<file path="config.mk">
export PLATFORM = asap7
export DESIGN_NAME = formula_cex_scanner
export DESIGN_NICKNAME = d
export VERILOG_FILES = /design/src/rtl/formula_cex_scanner.sv
export SDC_FILE = /design/constraint.sdc
export NUM_CORES = 1
export LEC_CHECK = 0
export ABC_AREA = 1
export BUFFER_PORTS_ARGS = -buffer_cell BUFx2_ASAP7_75t_R
export CAP_MARGIN = 40
export CORE_AREA = 1 1 28.4 20.4
export CORNER = WC
export CTS_CLUSTER_DIAMETER = 40
export DETAILED_ROUTE_END_ITERATION = 7
export DIE_AREA = 0 0 29.4 21.4
export GPL_TIMING_DRIVEN = 0
export PLACE_DENSITY_LB_ADDON = 0.2
export SYNTH_ARGS = -nofsm -noshare
export SYNTH_HDL_FRONTEND = slang
export SYNTH_SLANG_ARGS = --single-unit
</file>
<file path="constraint.sdc">
# times in ps, capacitances in fF
create_clock -name clk -period 1380 [get_ports clk]
set_input_delay 276 -clock clk [delete_from_list [all_inputs] [get_ports clk]]
set_output_delay 276 -clock clk [all_outputs]
set_load 1 [all_outputs]
</file>
<file path="src/rtl/formula_cex_scanner.sv">
// Sweeps assignments into a combinational formula through a registered bus.
// Every assignment that drives o_1 low is handed off as a counterexample over a valid/ready port.
module formula_cex_scanner #(
  parameter int          NUM_VARS  = 61,
  parameter int          CNT_W     = 32,
  parameter logic [67:0] LFSR_TAPS = 68'h1000000000000000B,
  parameter logic [67:0] LFSR_SEED = 68'd1
) (
  input  logic                clk,
  input  logic                rst,
  input  logic                start,
  input  logic                mode,
  input  logic [CNT_W-1:0]    max_vec,
  input  logic                stop_on_cex,
  output logic [NUM_VARS-1:0] vec_o,
  input  logic                formula_o,
  output logic                cex_valid,
  input  logic                cex_ready,
  output logic [NUM_VARS-1:0] cex_vec,
  output logic                busy,
  output logic                done,
  output logic [CNT_W-1:0]    vec_count,
  output logic [CNT_W-1:0]    cex_count
);

  // state | meaning
  // IDLE  | waiting for start
  // RUN   | one vector tested per cycle
  // HOLD  | counterexample presented, waiting for handshake
  // DONE  | one-cycle done pulse, then back to IDLE
  typedef enum logic [1:0] {
    IDLE = 2'd0,
    RUN  = 2'd1,
    HOLD = 2'd2,
    DONE = 2'd3
  } state_t;

  localparam logic [NUM_VARS-1:0] TAPS     = LFSR_TAPS[NUM_VARS-1:0];
  localparam logic [NUM_VARS-1:0] SEED_RAW = LFSR_SEED[NUM_VARS-1:0];
  localparam logic [NUM_VARS-1:0] SEED     = (SEED_RAW == '0) ? NUM_VARS'(1) : SEED_RAW;

  state_t state, state_nxt;

  logic                mode_q;
  logic                stop_q;
  logic [CNT_W-1:0]    max_q;
  logic [NUM_VARS-1:0] vec_nxt;
  logic [CNT_W-1:0]    vec_count_inc;
  logic                last_vec;
  logic                sweep_end;
  logic                handshake;

  assign vec_count_inc = vec_count + CNT_W'(1);
  assign last_vec      = (vec_count_inc == max_q);
  assign handshake     = cex_valid & cex_ready;
  // in HOLD vec_count already includes the failing vector
  assign sweep_end     = stop_q | (vec_count == max_q);

  always_comb begin
    vec_nxt = vec_o + NUM_VARS'(1);
    if (mode_q) begin
      vec_nxt = (vec_o >> 1) ^ (vec_o[0] ? TAPS : '0);
    end
  end

  always_ff @(posedge clk or posedge rst) begin
    if (rst) begin
      state <= IDLE;
    end else begin
      state <= state_nxt;
    end
  end

  always_comb begin
    state_nxt = state;
    case (state)
      IDLE: begin
        if (start) begin
          state_nxt = (max_vec == '0) ? DONE : RUN;
        end
      end
      RUN: begin
        if (!formula_o) begin
          state_nxt = HOLD;
        end else if (last_vec) begin
          state_nxt = DONE;
        end
      end
      HOLD: begin
        if (handshake) begin
          state_nxt = sweep_end ? DONE : RUN;
        end
      end
      DONE:    state_nxt = IDLE;
      default: state_nxt = IDLE;
    endcase
  end

  always_comb begin
    busy = 1'b0;
    done = 1'b0;
    case (state)
      RUN, HOLD: busy = 1'b1;
      DONE:      done = 1'b1;
      default: begin
        busy = 1'b0;
        done = 1'b0;
      end
    endcase
  end

  always_ff @(posedge clk or posedge rst) begin
    if (rst) begin
      vec_o     <= '0;
      cex_vec   <= '0;
      cex_valid <= 1'b0;
      vec_count <= '0;
      cex_count <= '0;
      mode_q    <= 1'b0;
      stop_q    <= 1'b0;
      max_q     <= '0;
    end else begin
      case (state)
        IDLE: begin
          if (start) begin
            mode_q    <= mode;
            stop_q    <= stop_on_cex;
            max_q     <= max_vec;
            vec_count <= '0;
            cex_count <= '0;
            if (max_vec != '0) begin
              vec_o <= mode ? SEED : '0;
            end
          end
        end
        RUN: begin
          vec_count <= vec_count_inc;
          if (!formula_o) begin
            cex_vec   <= vec_o;
            cex_valid <= 1'b1;
          end else if (!last_vec) begin
            vec_o <= vec_nxt;
          end
        end
        HOLD: begin
          if (handshake) begin
            cex_valid <= 1'b0;
            if (cex_count != '1) begin
              cex_count <= cex_count + CNT_W'(1);
            end
            if (!sweep_end) begin
              vec_o <= vec_nxt;
            end
          end
        end
        default: begin
          cex_valid <= 1'b0;
        end
      endcase
    end
  end

endmodule
</file>
Word level (Yosys, flattened, before mapping)
Index checks and enable logic that the tools add are counted.

Eq/ne operators: 15. Mux-type cells: 27. Reduce and logical (&&, ||, !) cells: 14. Bitwise gates (word level): 5. Add/sub/neg operators: 3.

Operator list (count): 61-bit two-way mux (7); 61-bit one-hot mux with 3 select lines (1); 32-bit one-hot mux with 2 select lines (2); 32-bit two-way mux (3); 32-bit by 1-bit adder with 32-bit output (second input constant) (2); 32-bit == test (2); 61-bit by 1-bit adder with 61-bit output (second input constant) (1); 60-bit by 4-bit XOR with 60-bit output (1); 32-bit logical NOT (1); 32-bit inequality test (second input constant) (1); 32-bit nonzero test (1); 2-bit inequality test (second input constant) (8); 2-bit two-way mux (6); 2-bit one-hot mux with 4 select lines (1); 7-bit AND reduction (1); 2-bit AND reduction (3); 3-bit AND reduction (2); 1-bit two-way mux (5); 2-bit == test (second input constant) (2); 4-bit two-way mux (1); 4-bit AND reduction (1); 2-bit nonzero test (2); 3-bit inequality test (second input constant) (1); 1-bit one-hot mux with 3 select lines (1); 7 further kinds (8).

Output and inout port bits: 189. Flip-flop bits (word level): 223. Input bits: 39. Logic and storage cells: 73.

Logic depth before layout (Yosys ltp)
Gate-level depths: netlist (run 1).

Word-level depth: 6. Gate-level depth with buffers: 17.

Worst setup path after synthesis (run 1)
No wires, ideal clock.

Path type: register to register. Start point: register vec_count[5]. End point: register vec_o[24]. Cell stages (with the launch flop): 16. Library setup time: 36.1 ps. Data arrival time: 684.6 ps. Required time: 1343.9 ps. Period minus slack after synthesis: 720.7 ps. Buffers on the path: 1. Path slack: 659.3 ps. Path through: DFFASRHQNx1 > NOR2x1 > NAND2x1 > NOR2x2 > NAND3x2 > NOR2x2 > INVx1 > NAND2x1 > OAI21x1 > NOR2x1 > NAND2x1 > NOR3x1 > AOI21x1 > BUFx6f > NAND2x2 > NAND2x2.

Longest elaborated chain between the ends: 4. Elaborated cells between the ends (all ways): 7. Those cells by class: add/sub: 1; eq/ne: 4; bitwise: 1; reduce/logical: 1.

Ends and longest elaborated chain: start: declaration (line 22) `output logic [CNT_W-1:0] vec_count,`; start signal: assignment (line 137) `vec_count <= vec_count_inc;`; 32-bit by 1-bit adder with 32-bit output or 32-bit == test (tied branches) (line 53, 57); 32-bit == test or 1-bit bitwise OR (tied branches) (line 54, 57); 2-bit inequality test (no line); 7-bit AND reduction (no line) *; end signal: assignment (line 132) `vec_o <= mode ? SEED : '0;`; end signal: assignment (line 142) `vec_o <= vec_nxt;`; end signal: assignment (line 152) `vec_o <= vec_nxt;`; end: declaration (line 15) `output logic [NUM_VARS-1:0] vec_o,`.

Every way passes the cells marked *; elsewhere a longest branch is shown, timed or not. A chain may end at the register's enable or synchronous reset.

Final worst setup path (run 1)
Start point: register state[1]. End point: output busy.

Longest elaborated chain between the ends: 3. Elaborated cells between the ends (all ways): 4. Those cells by class: eq/ne: 2; mux: 1; reduce/logical: 1.

Ends and longest elaborated chain: start: declaration (line 42) `state_t state, state_nxt;`; start signal: assignment (line 70) `state <= state_nxt;`; 2-bit by 1-bit == test with 1-bit output or 2-bit == test (tied branches) (line 102) `case (state)`; 2-bit OR reduction * (line 102); 1-bit two-way mux * (line 102); end: declaration (line 20) `output logic busy,`.

Marks and branches as above.

==> results of run 1 <==
-- registers in the layout, summed over array words and instances, names as in the netlist --
register	flops
cex_vec	61
vec_o	61
cex_count	32
max_q	32
vec_count	32
state	2
cex_valid	1
mode_q	1
stop_q	1
-- layout make-up --
type / instances / area share (%)
buffer: 116 / 3.354
clock buffer: 20 / 1.875
clock inverter: 5 / 0.1607
inverter: 265 / 4.281
multi-input combinational: 1193 / 46.99
sequential: 223 / 31.06
tap: 178 / 1.907
tie: 223 / 3.584
timing repair buffer: 233 / 6.788
-- routing by layer --
| layer | share of wire (%) | global-route usage, % | routed length (um) | vias up |
|---|---|---|---|---|
| M7 | 0 | 0 | 0 | - |
| M4 | 9.5 | 2.643 | 545 | 183 |
| M6 | 0 | 0 | 0 | 0 |
| M2 | 41 | 27.49 | 2371 | 9858 |
| M3 | 47 | 21.35 | 2694 | 1054 |
| M5 | 2.5 | 1.421 | 145 | 0 |
| M1 | - | - | - | 6431 |
-- synth_stat cells (2+ instances only) --
| master | count |
|---|---|
| OAI22x1 | 26 |
| AND5x1 | 4 |
| NOR2x2 | 8 |
| BUFx2 | 100 |
| AOI22x1 | 2 |
| XNOR2x2 | 35 |
| OR4x1 | 12 |
| NAND2x2 | 27 |
| NOR2x1 | 227 |
| OR2x2 | 3 |
| BUFx3 | 7 |
| AO21x1 | 136 |
| OA21x2 | 91 |
| NAND3x2 | 2 |
| OR3x1 | 11 |
| BUFx4f | 3 |
| OAI21x1 | 106 |
| BUFx6f | 6 |
| NOR3x1 | 15 |
| AND2x2 | 16 |
| INVx1 | 264 |
| NAND3x1 | 27 |
| OR5x1 | 3 |
| AND3x1 | 26 |
| OA211x2 | 3 |
| AND4x1 | 26 |
| AOI21x1 | 32 |
| XOR2x2 | 89 |
| NAND2x1 | 234 |
| DFFASRHQNx1 | 223 |
| AO32x1 | 28 |
-- worst min path at each step --
stage | from | to | slack [ps] | depth (start not counted)
after floorplan | cex_count[16] | cex_count[16] | 80 | 1
after CTS | cex_count[3] | cex_count[3] | 83 | 1
after global routing | cex_count[17] | cex_count[17] | 87 | 1
final | cex_count[3] | cex_count[3] | 82 | 1
after detailed placement | cex_count[16] | cex_count[16] | 82 | 1
after global placement | cex_count[17] | cex_count[17] | 82 | 1
-- through the flow --
step                total power, W  setup WS (ps)  instances  utilization (%)
CTS                      0.0007717          413.7       2456            51.95
detailed placement       0.0006540          540.4       2431            50.90
global route             0.0008001          386.8       2456            51.95
floorplan                0.0005637          24.00       2020                -
global placement         0.0006501         -365.8       2425            50.52
finish                   0.0007685          433.6       2456            51.95
-- kinds of logic after synthesis --
group,synth area share (%)
flip-flops,36.25
adder cells (fa/ha/maj),0.05627
XOR/XNOR,8.604
AND/OR/NAND/NOR,26.74
other,0.01876
buffers and inverters,8.891
AO/OA/AOI/OAI,19.44
-- where the power goes --
part	internal, W	total [W]	switching (W)
Combinational	0.000193	0.000453	0.000257
Sequential	0.000168	0.000198	0.0000299
Clock	0.0000615	0.000118	0.0000559
Total	0.000422	0.000768	0.000343
==> flow_metrics.tcl, run 1 <==
set metrics [dict create \
    status "completed" \
    multi_input_area_sq_um 127.9 \
    area_growth_pct 16.71 \
    grt_max_degree 42 \
    critPathTopFamily "buffers and inverters" \
    rows 71 \
    ys.flop_type "DFFASRHQNx1" \
    postCtsSetupRepairBufs 0 \
    hp-class "reg2reg" \
    mostFrequentLayoutCells "BUFx2 (329), INVx1 (263), NAND2x1 (234)" \
    clockBufferDepth 3 \
    syn_area_sq_um 233.2 \
    cts_inserted_buffers 15 \
    fmax_mhz 1057 \
    worst-r2r-cell-count 15 \
    postLayoutCellArea_sq_um 272.1 \
    dpl_cell_area_sq_um 266.6 \
    cp.depth 8 \
    die_area_sq_um 629.2 \
    pin_count 228 \
    yosysSeqAreaShare_pct 36.25 \
    synthArstFlopShare_pct 100.0 \
    grt_pass1_wl_um 8709 \
    crit_arrival_ps 670 \
    synth_seq_cells 223 \
    ys_types 37 \
    syn_inst 1798 \
    antenna_cells 0 \
    grt_pass1_vias 15660 \
    drive_above_1_share_pct 28.62 \
    rsz0062_at_grt "no" \
    clk_latency_ps 120 \
    power.density_nw_per_um2 2824 \
    period_minus_slack_ps 946.4 \
    cpPeakStageDelay_ps 84 \
    dp_hpwl_um 4511 \
    dr.pass1.iters 4 \
    cpMostUsedCell "BUFx2" \
    final_common_cell "BUFx2" \
    clock_sinks 223 \
    period_share_pct 68.58 \
    endpoint_kind "primary output" \
    seqCellArea_sq_um 84.53 \
    detail-route-antenna-nets 0 \
    crit_end "busy" \
    drv_slew 0 \
    overflow 0 \
    cts_resized 0 \
    criticalPathCategory "reg2out" \
    p_leak_nw 2861 \
    synth_warnings 1 \
    drv_cap 0 \
    holdWs_ps 82.47 \
    yosysTopAreaCellShare_pct 36.25 \
    critPathMaxFanout 10 \
    start_util_pct 44.52 \
    setup_viol 0 \
    hold_viol 0 \
    dieHeight_um 21.40 \
    portBuffers 227 \
    finalSetupTns_ps 0 \
    num-fill-cells 2887 \
    r2r-start "vec_count[5]" \
    routedWlPerCell_um 2.344 \
    fin_skew_ps 11.27 \
    critPathLaunch "state[1]" \
    postCtsHoldBufs 0 \
    place.gp.congestion 0.6000 \
    postSynthAreaPerCell_sq_um 0.1297 \
    crit_buf_inv 6 \
    rrSetupSlack_ps 525 \
    tightestPinTransition_ps 164.1 \
    maxSlewHeadroom_pct 48.72 \
    root_buffer "BUFx8" \
    ir_drop_mv 1.559 \
    wirelength_um 5757 \
    drt-initial-drc-count 317 \
    worstPathRequired_ps 1104 \
    cp_cell_sequence "BUFx2 -> INVx1 -> NOR2x1 -> NOR2x1 -> INVx1 -> BUFx2 -> BUFx2 -> BUFx2" \
    clk_pin_slew_worst_paths_ps 23 \
    num_vias 17530 \
    drc 0 \
    via_per_inst 7.136 \
    grt_use_total_pct 10.84 \
    r2r-end "vec_o[30]" \
    synth.area.top_cells "DFFASRHQNx1 (36%), NAND2x1 (8.8%), NOR2x1 (8.5%)" \
    crit_path_start_kind "register" \
    crit_path_top_delay_cell "DFFASRHQNx1" \
    core-area_sq_um 523.8 \
    nNetsFinal 2309 \
    cts_tree "built" \
    yosys.area.top_type "DFFASRHQNx1" \
    cts.htree.levels 1 \
    die_x_um 29.40 \
]
Power figures use the tool's default switching activity.
==> inputs of run 2 (changes only) <==
clock period = 781 ps   (was 1380 ps; I/O delays follow)
==> run 2 against run 1 <==
  * Total power rose by 77%
  * Non-clock buffer count increased by 18
  * Largest power group unchanged
  * Wire length is essentially flat
  * Global-route usage is essentially flat
  * Critical endpoint is now vec_o[30]
  * First-iteration DRC count rose by 1.9%
==> flow_metrics.tcl, run 2 (synthesis results as in run 1) <==
set metrics [dict create \
    maxSlewHeadroom_pct 51.06 \
    cts.htree.levels 1 \
    power.density_nw_per_um2 4953 \
    crit_arrival_ps 833 \
    netSwitchingPower_w 0.0006072 \
    endpoint_kind "register" \
    start_util_pct 44.52 \
    clk_pin_slew_worst_paths_ps 22 \
    cts_inserted_buffers 15 \
    p_int_w 0.0007478 \
    grt_pass1_wl_um 8741 \
    place.gp.congestion 0.6068 \
    die_area_sq_um 629.2 \
    status "completed" \
    drt-initial-drc-count 323 \
    drive_above_1_share_pct 29.62 \
    fmax_mhz 1339 \
    clockBufferDepth 3 \
    drv_cap 0 \
    hp-class "in2async" \
    dpl_cell_area_sq_um 266.3 \
    drc 0 \
    crit_path_start_kind "register" \
    final_cell_count_no_fill 2474 \
    cpPeakStageDelay_ps 112 \
    hold_viol 0 \
    grt_use_total_pct 10.89 \
    via_per_inst 7.120 \
    clkPwrFrac_pct 15.2 \
    postLayoutCellArea_sq_um 274.2 \
    num_vias 17620 \
    drv_slew 0 \
    crit_buf_inv 3 \
    p_seq_share_pct 25.7 \
    rsz0062_at_grt "no" \
    setup_viol 0 \
    period_share_pct 95.64 \
    dr.pass1.iters 4 \
    mostFrequentLayoutCells "BUFx2 (340), INVx1 (261), NAND2x1 (231)" \
    die_x_um 29.40 \
    portBuffers 227 \
    clk_latency_ps 124 \
    core-area_sq_um 523.8 \
    criticalPathCategory "reg2reg" \
    pin_count 228 \
    dp_cells 2429 \
    grt_max_degree 55 \
    cts_tree "built" \
    worstPathRequired_ps 867 \
    grt_pass1_vias 15620 \
    ir_drop_mv 3.080 \
    area_growth_pct 17.58 \
    routedWlPerCell_um 2.329 \
    wirelength_um 5762 \
    overflow 0 \
    rows 71 \
    crit_path_top_delay_cell "DFFASRHQNx1" \
    tightestPinTransition_ps 156.6 \
    clock_sinks 223 \
    reg.largest.list "cex_vec (61), vec_o (61)" \
    dp_hpwl_um 4516 \
    antenna_cells 0 \
    postCtsHoldBufs 0 \
    p_leak_nw 2910 \
    critPathMaxFanout 10 \
    fin_skew_ps 13.69 \
    final_common_cell "BUFx2" \
    swShare_pct 44.72 \
    cp_cell_sequence "BUFx2 -> NOR2x1 -> NAND2x2 -> NOR2x2 -> NAND2x2 -> NOR2x1 -> AOI21x1 -> OAI21x1 -> NAND2x1 -> NOR2x1 -> NAND2x1 -> NOR3x1 -> AOI21x1 -> BUFx6f -> BUFx6f -> NAND2x2 -> NAND2x2" \
    root_buffer "BUFx8" \
    cpMostUsedCell "NAND2x2" \
    dieHeight_um 21.40 \
    detail-route-antenna-nets 0 \
    nNetsFinal 2327 \
    period_minus_slack_ps 746.9 \
    power_frac_comb_pct 59.0 \
    critPathTopFamily "simple AND/OR/NAND/NOR gates" \
]
run 2: changes by cell type in the layout (fill, tap and decap cells not counted), sizes merged:
cell and change:
INV -1, BUF +19
run 2: final cells by class:
cell class,instances,area (sq um)
multi-input cells,1193,128.4
clock buffers,21,5.147
plain buffers,115,9.142
tie cells,223,9.754
flip-flops and latches,223,84.53
fillers,2928,249.6
inverters,265,11.71
well taps,178,5.190
clock inverters,4,0.3937
repair buffers,252,19.89
run 2: through the flow:
step	setup WS, ps	hold WS, ps	TNS [ps]	utilization (%)	power [W]
floorplan	60.30	79.51	0	-	0.0009934
global placement	-128.6	81.77	-27285	50.52	0.001145
detailed placement	-62.29	84.77	-2914	50.85	0.001153
CTS	3.697	57.86	0	52.12	0.001366
global route	8.142	58.08	0	52.34	0.001415
finish	34.08	58.17	0	52.34	0.001358
run 2: repair_timing:
item	CTS	global route
pin swaps	3	2
setup buffers	7	14
resized for setup	13	3
endpoints found under the setup margin	62	61
run 2: metal layers:
| layer | vias to the layer above | GRT usage (%) | wire (um) |
|---|---|---|---|
| M1 | 6465 | - | - |
| M2 | 9848 | 27.63 | 2304 |
| M3 | 1132 | 21.33 | 2695 |
| M4 | 171 | 2.783 | 614 |
| M5 | 0 | 1.434 | 147 |
| M6 | 0 | 0 | 0 |
| M7 | - | 0 | 0 |
run 2: path summary, 6_finish.rpt:
path / to / slack [ps] / from / cells after the start
max in group asynchronous: cex_vec[29] / 473 / rst / 5
hold / removal: cex_count[7] / 58 / rst / 2
min in group clk: max_q[5] / 66 / max_vec[5] / 2
hold reg to reg: cex_count[3] / 85 / cex_count[3] / 1
setup reg to reg: vec_o[30] / 34 / vec_count[7] / 17
setup / recovery: vec_o[30] / 34 / vec_count[7] / 17
run 2: power groups by stage:
stage	Clock, W	Combinational [W]	Sequential [W]
floorplan	0	0.000647	0.000346
global placement	0	0.000791	0.000354
detailed placement	0	0.000799	0.000354
CTS	0.000210	0.000805	0.000350
global route	0.000218	0.000843	0.000354
finish	0.000207	0.000802	0.000350
==> inputs of run 3 (changes only) <==
clock period = 620 ps   (was 781 ps; I/O delays follow)
==> run 3 against run 2 <==
  * The flow now finishes with violations (negative setup slack)
  * Register-to-register slack worse by 100 ps
  * Die area unchanged
  * Worst setup slack got worse by 100 ps
  * Sequential power rose by 26%
  * Final cell count rose by 3.2%
  * Sequential share of layout area is 1.5 points lower
  * Sequential cell count unchanged
  * Maximum frequency is 9.0% higher
  * Combinational power is 37% higher
  * Via count up 1.6%
  * Utilization grew 2.6 points
  * Largest power group unchanged
==> flow_metrics.tcl, run 3 (synthesis results as in run 1) <==
set metrics [dict create \
    status "finished, violations left" \
    failed_checks "negative setup slack" \
    dieHeight_um 21.40 \
    dp_hpwl_um 4511 \
    drv_slew 0 \
    die_x_um 29.40 \
    routedWlPerCell_um 2.338 \
    grt_pass1_vias 16030 \
    critPathMaxFanout 10 \
    maxSlewHeadroom_pct 50.43 \
    netSwitchingPower_w 0.0008100 \
    dr.pass1.iters 4 \
    p_int_w 0.001002 \
    overflow 0 \
    power_frac_comb_pct 60.5 \
    drv_cap 0 \
    hold_viol 0 \
    postCtsHoldBufs 0 \
    clk_latency_ps 124 \
    criticalPathCategory "reg2reg" \
    start_util_pct 44.52 \
    clock_sinks 223 \
    reg.largest.list "cex_vec (61), vec_o (61)" \
    swShare_pct 44.63 \
    finalPower_w 0.001815 \
    clockBufferDepth 3 \
    drc 0 \
    wirelength_um 5971 \
    cp_cell_sequence "NOR2x2 -> NAND2x2 -> NOR2x2 -> NAND2x2 -> BUFx3 -> NAND2x1 -> INVx1 -> OAI21x1 -> NOR2x1 -> NAND2x1 -> NOR2x1 -> NAND2x1 -> NOR3x1 -> AOI21x1 -> BUFx6f -> BUFx12f -> NAND2x1 -> NAND2x1" \
    crit_end "vec_o[33]" \
    tightestPinTransition_ps 158.6 \
    cts.htree.levels 1 \
    fmax_mhz 1459 \
    portBuffers 227 \
    root_buffer "BUFx8" \
    crit_arrival_ps 772 \
    place.gp.congestion 0.5921 \
    ir_drop_mv 4.550 \
    drt-initial-drc-count 329 \
    finalSetupTns_ps -3418 \
    grt_max_degree 86 \
    cts_tree "built" \
    worstPathRequired_ps 707 \
    cpMostUsedCell "NAND2x1" \
    core-area_sq_um 523.8 \
    period_minus_slack_ps 685.4 \
    hp-class "in2reg" \
    rsz0062_at_grt "yes" \
    setup_ws_ps -65.44 \
    setup_viol 61 \
    drive_above_1_share_pct 34.81 \
    pin_count 228 \
    p_leak_nw 3217 \
    antenna_cells 0 \
    grt_pass1_wl_um 8995 \
    crit_path_start_kind "register" \
    p_seq_share_pct 24.3 \
    clk_pin_slew_worst_paths_ps 23 \
    mostFrequentLayoutCells "BUFx2 (377), INVx1 (255), DFFASRHQNx1 (223), TIEHIx1 (223), NOR2x1 (210)" \
    cpPeakStageDelay_ps 119 \
    r2r-start "vec_count[5]" \
    rows 71 \
    clkPwrFrac_pct 15.2 \
    endpoint_kind "register" \
    final_common_cell "BUFx2" \
    nNetsFinal 2406 \
    grt_use_total_pct 11.24 \
    rrSetupSlack_ps -65 \
    die_area_sq_um 629.2 \
    fin_skew_ps 13.03 \
    r2r-end "vec_o[33]" \
    area_growth_pct 23.44 \
    critPathLaunch "vec_count[5]" \
    cts_inserted_buffers 15 \
    worst-r2r-cell-count 18 \
    via_per_inst 7.006 \
    num_vias 17890 \
    period_share_pct 110.6 \
    crit_path_top_delay_cell "DFFASRHQNx1" \
    power.density_nw_per_um2 6305 \
    detail-route-antenna-nets 0 \
]
==> run 3: cell count changes in the layout (fill, tap and decap cells not counted), moves of 3 or more <==
cell,delta
BUFx12f,+7
BUFx2,+37
BUFx3,+9
BUFx4f,+3
BUFx6f,+20
INVx1,-6
INVx2,+5
NAND2x1,-40
NAND2x2,+40
NOR2x1,-13
NOR2x2,+13
NOR3x1,-3
NOR3x2,+4
==> run 3: power groups by stage <==
stage	registers (W)	logic, W	clock network, W
after detailed placement	0.000447	0.00104	0
after global routing	0.000447	0.00115	0.000291
after CTS	0.000441	0.00109	0.000280
after floorplan	0.000436	0.000845	0
after global placement	0.000447	0.00103	0
final	0.000441	0.00110	0.000276
==> run 3: what timing repair did <==
item,in CTS,in global routing
setup buffers,79,14
hold endpoints to repair,0,0
pin swaps,23,17
cloned,9,0
gates resized for setup,109,8
setup endpoints to repair,95,91
==> run 3: metal layers <==
| metal | routed length [um] | global-route usage [%] | vias to the layer above |
|---|---|---|---|
| M1 | - | - | 6622 |
| M2 | 2442 | 29.05 | 10020 |
| M3 | 2724 | 21.40 | 1084 |
| M4 | 665 | 3.162 | 171 |
| M5 | 139 | 1.434 | 0 |
| M6 | 0 | 0 | 0 |
| M7 | 0 | 0 | - |
==> run 3: worst min-delay path by stage <==
stage | startpoint | to | slack [ps] | depth (start not counted)
2_1_floorplan | cex_count[16] | cex_count[16] | 80 | 1
3_3_place_gp | cex_count[3] | cex_count[3] | 82 | 1
3_5_place_dp | cex_count[3] | cex_count[3] | 84 | 1
4_1_cts | max_vec[16] | max_q[16] | 30 | 2
5_1_grt | max_vec[9] | max_q[9] | 27 | 2
6_report | max_vec[22] | max_q[22] | 35 | 2
==> run 3: layout make-up <==
type	count	area, sq um
sequential	223	84.53
multi-input combinational	1194	132.7
clock inverter	5	0.7582
clock buffer	21	5.511
timing repair buffer	331	26.96
tap	178	5.190
inverter	265	11.88
fill	2843	236.0
buffer	114	10.56
tie	223	9.754
==> run 3: worst max-delay path, delay by kind of cell (launching register included) <==
family | cells | cell delay [ps]
buffers and inverters | 4 | 149
AND/OR/NAND/NOR | 12 | 323
flip-flops | 1 | 119
AO/OA/AOI/OAI | 2 | 47
==> run 3: metrics by stage <==
stage	hold WS (ps)	area, sq um	cells	utilization [%]	setup WS [ps]
final	34.69	287.8	2554	54.95	-65.44
after global routing	26.68	287.8	2554	54.95	-89.90
after CTS	29.69	286.6	2541	54.72	-58.19
after detailed placement	84.13	268.6	2428	51.29	-188.8
after global placement	82.41	267.2	2425	51.01	-187.3
after floorplan	79.51	245.5	2020	-	-79.29
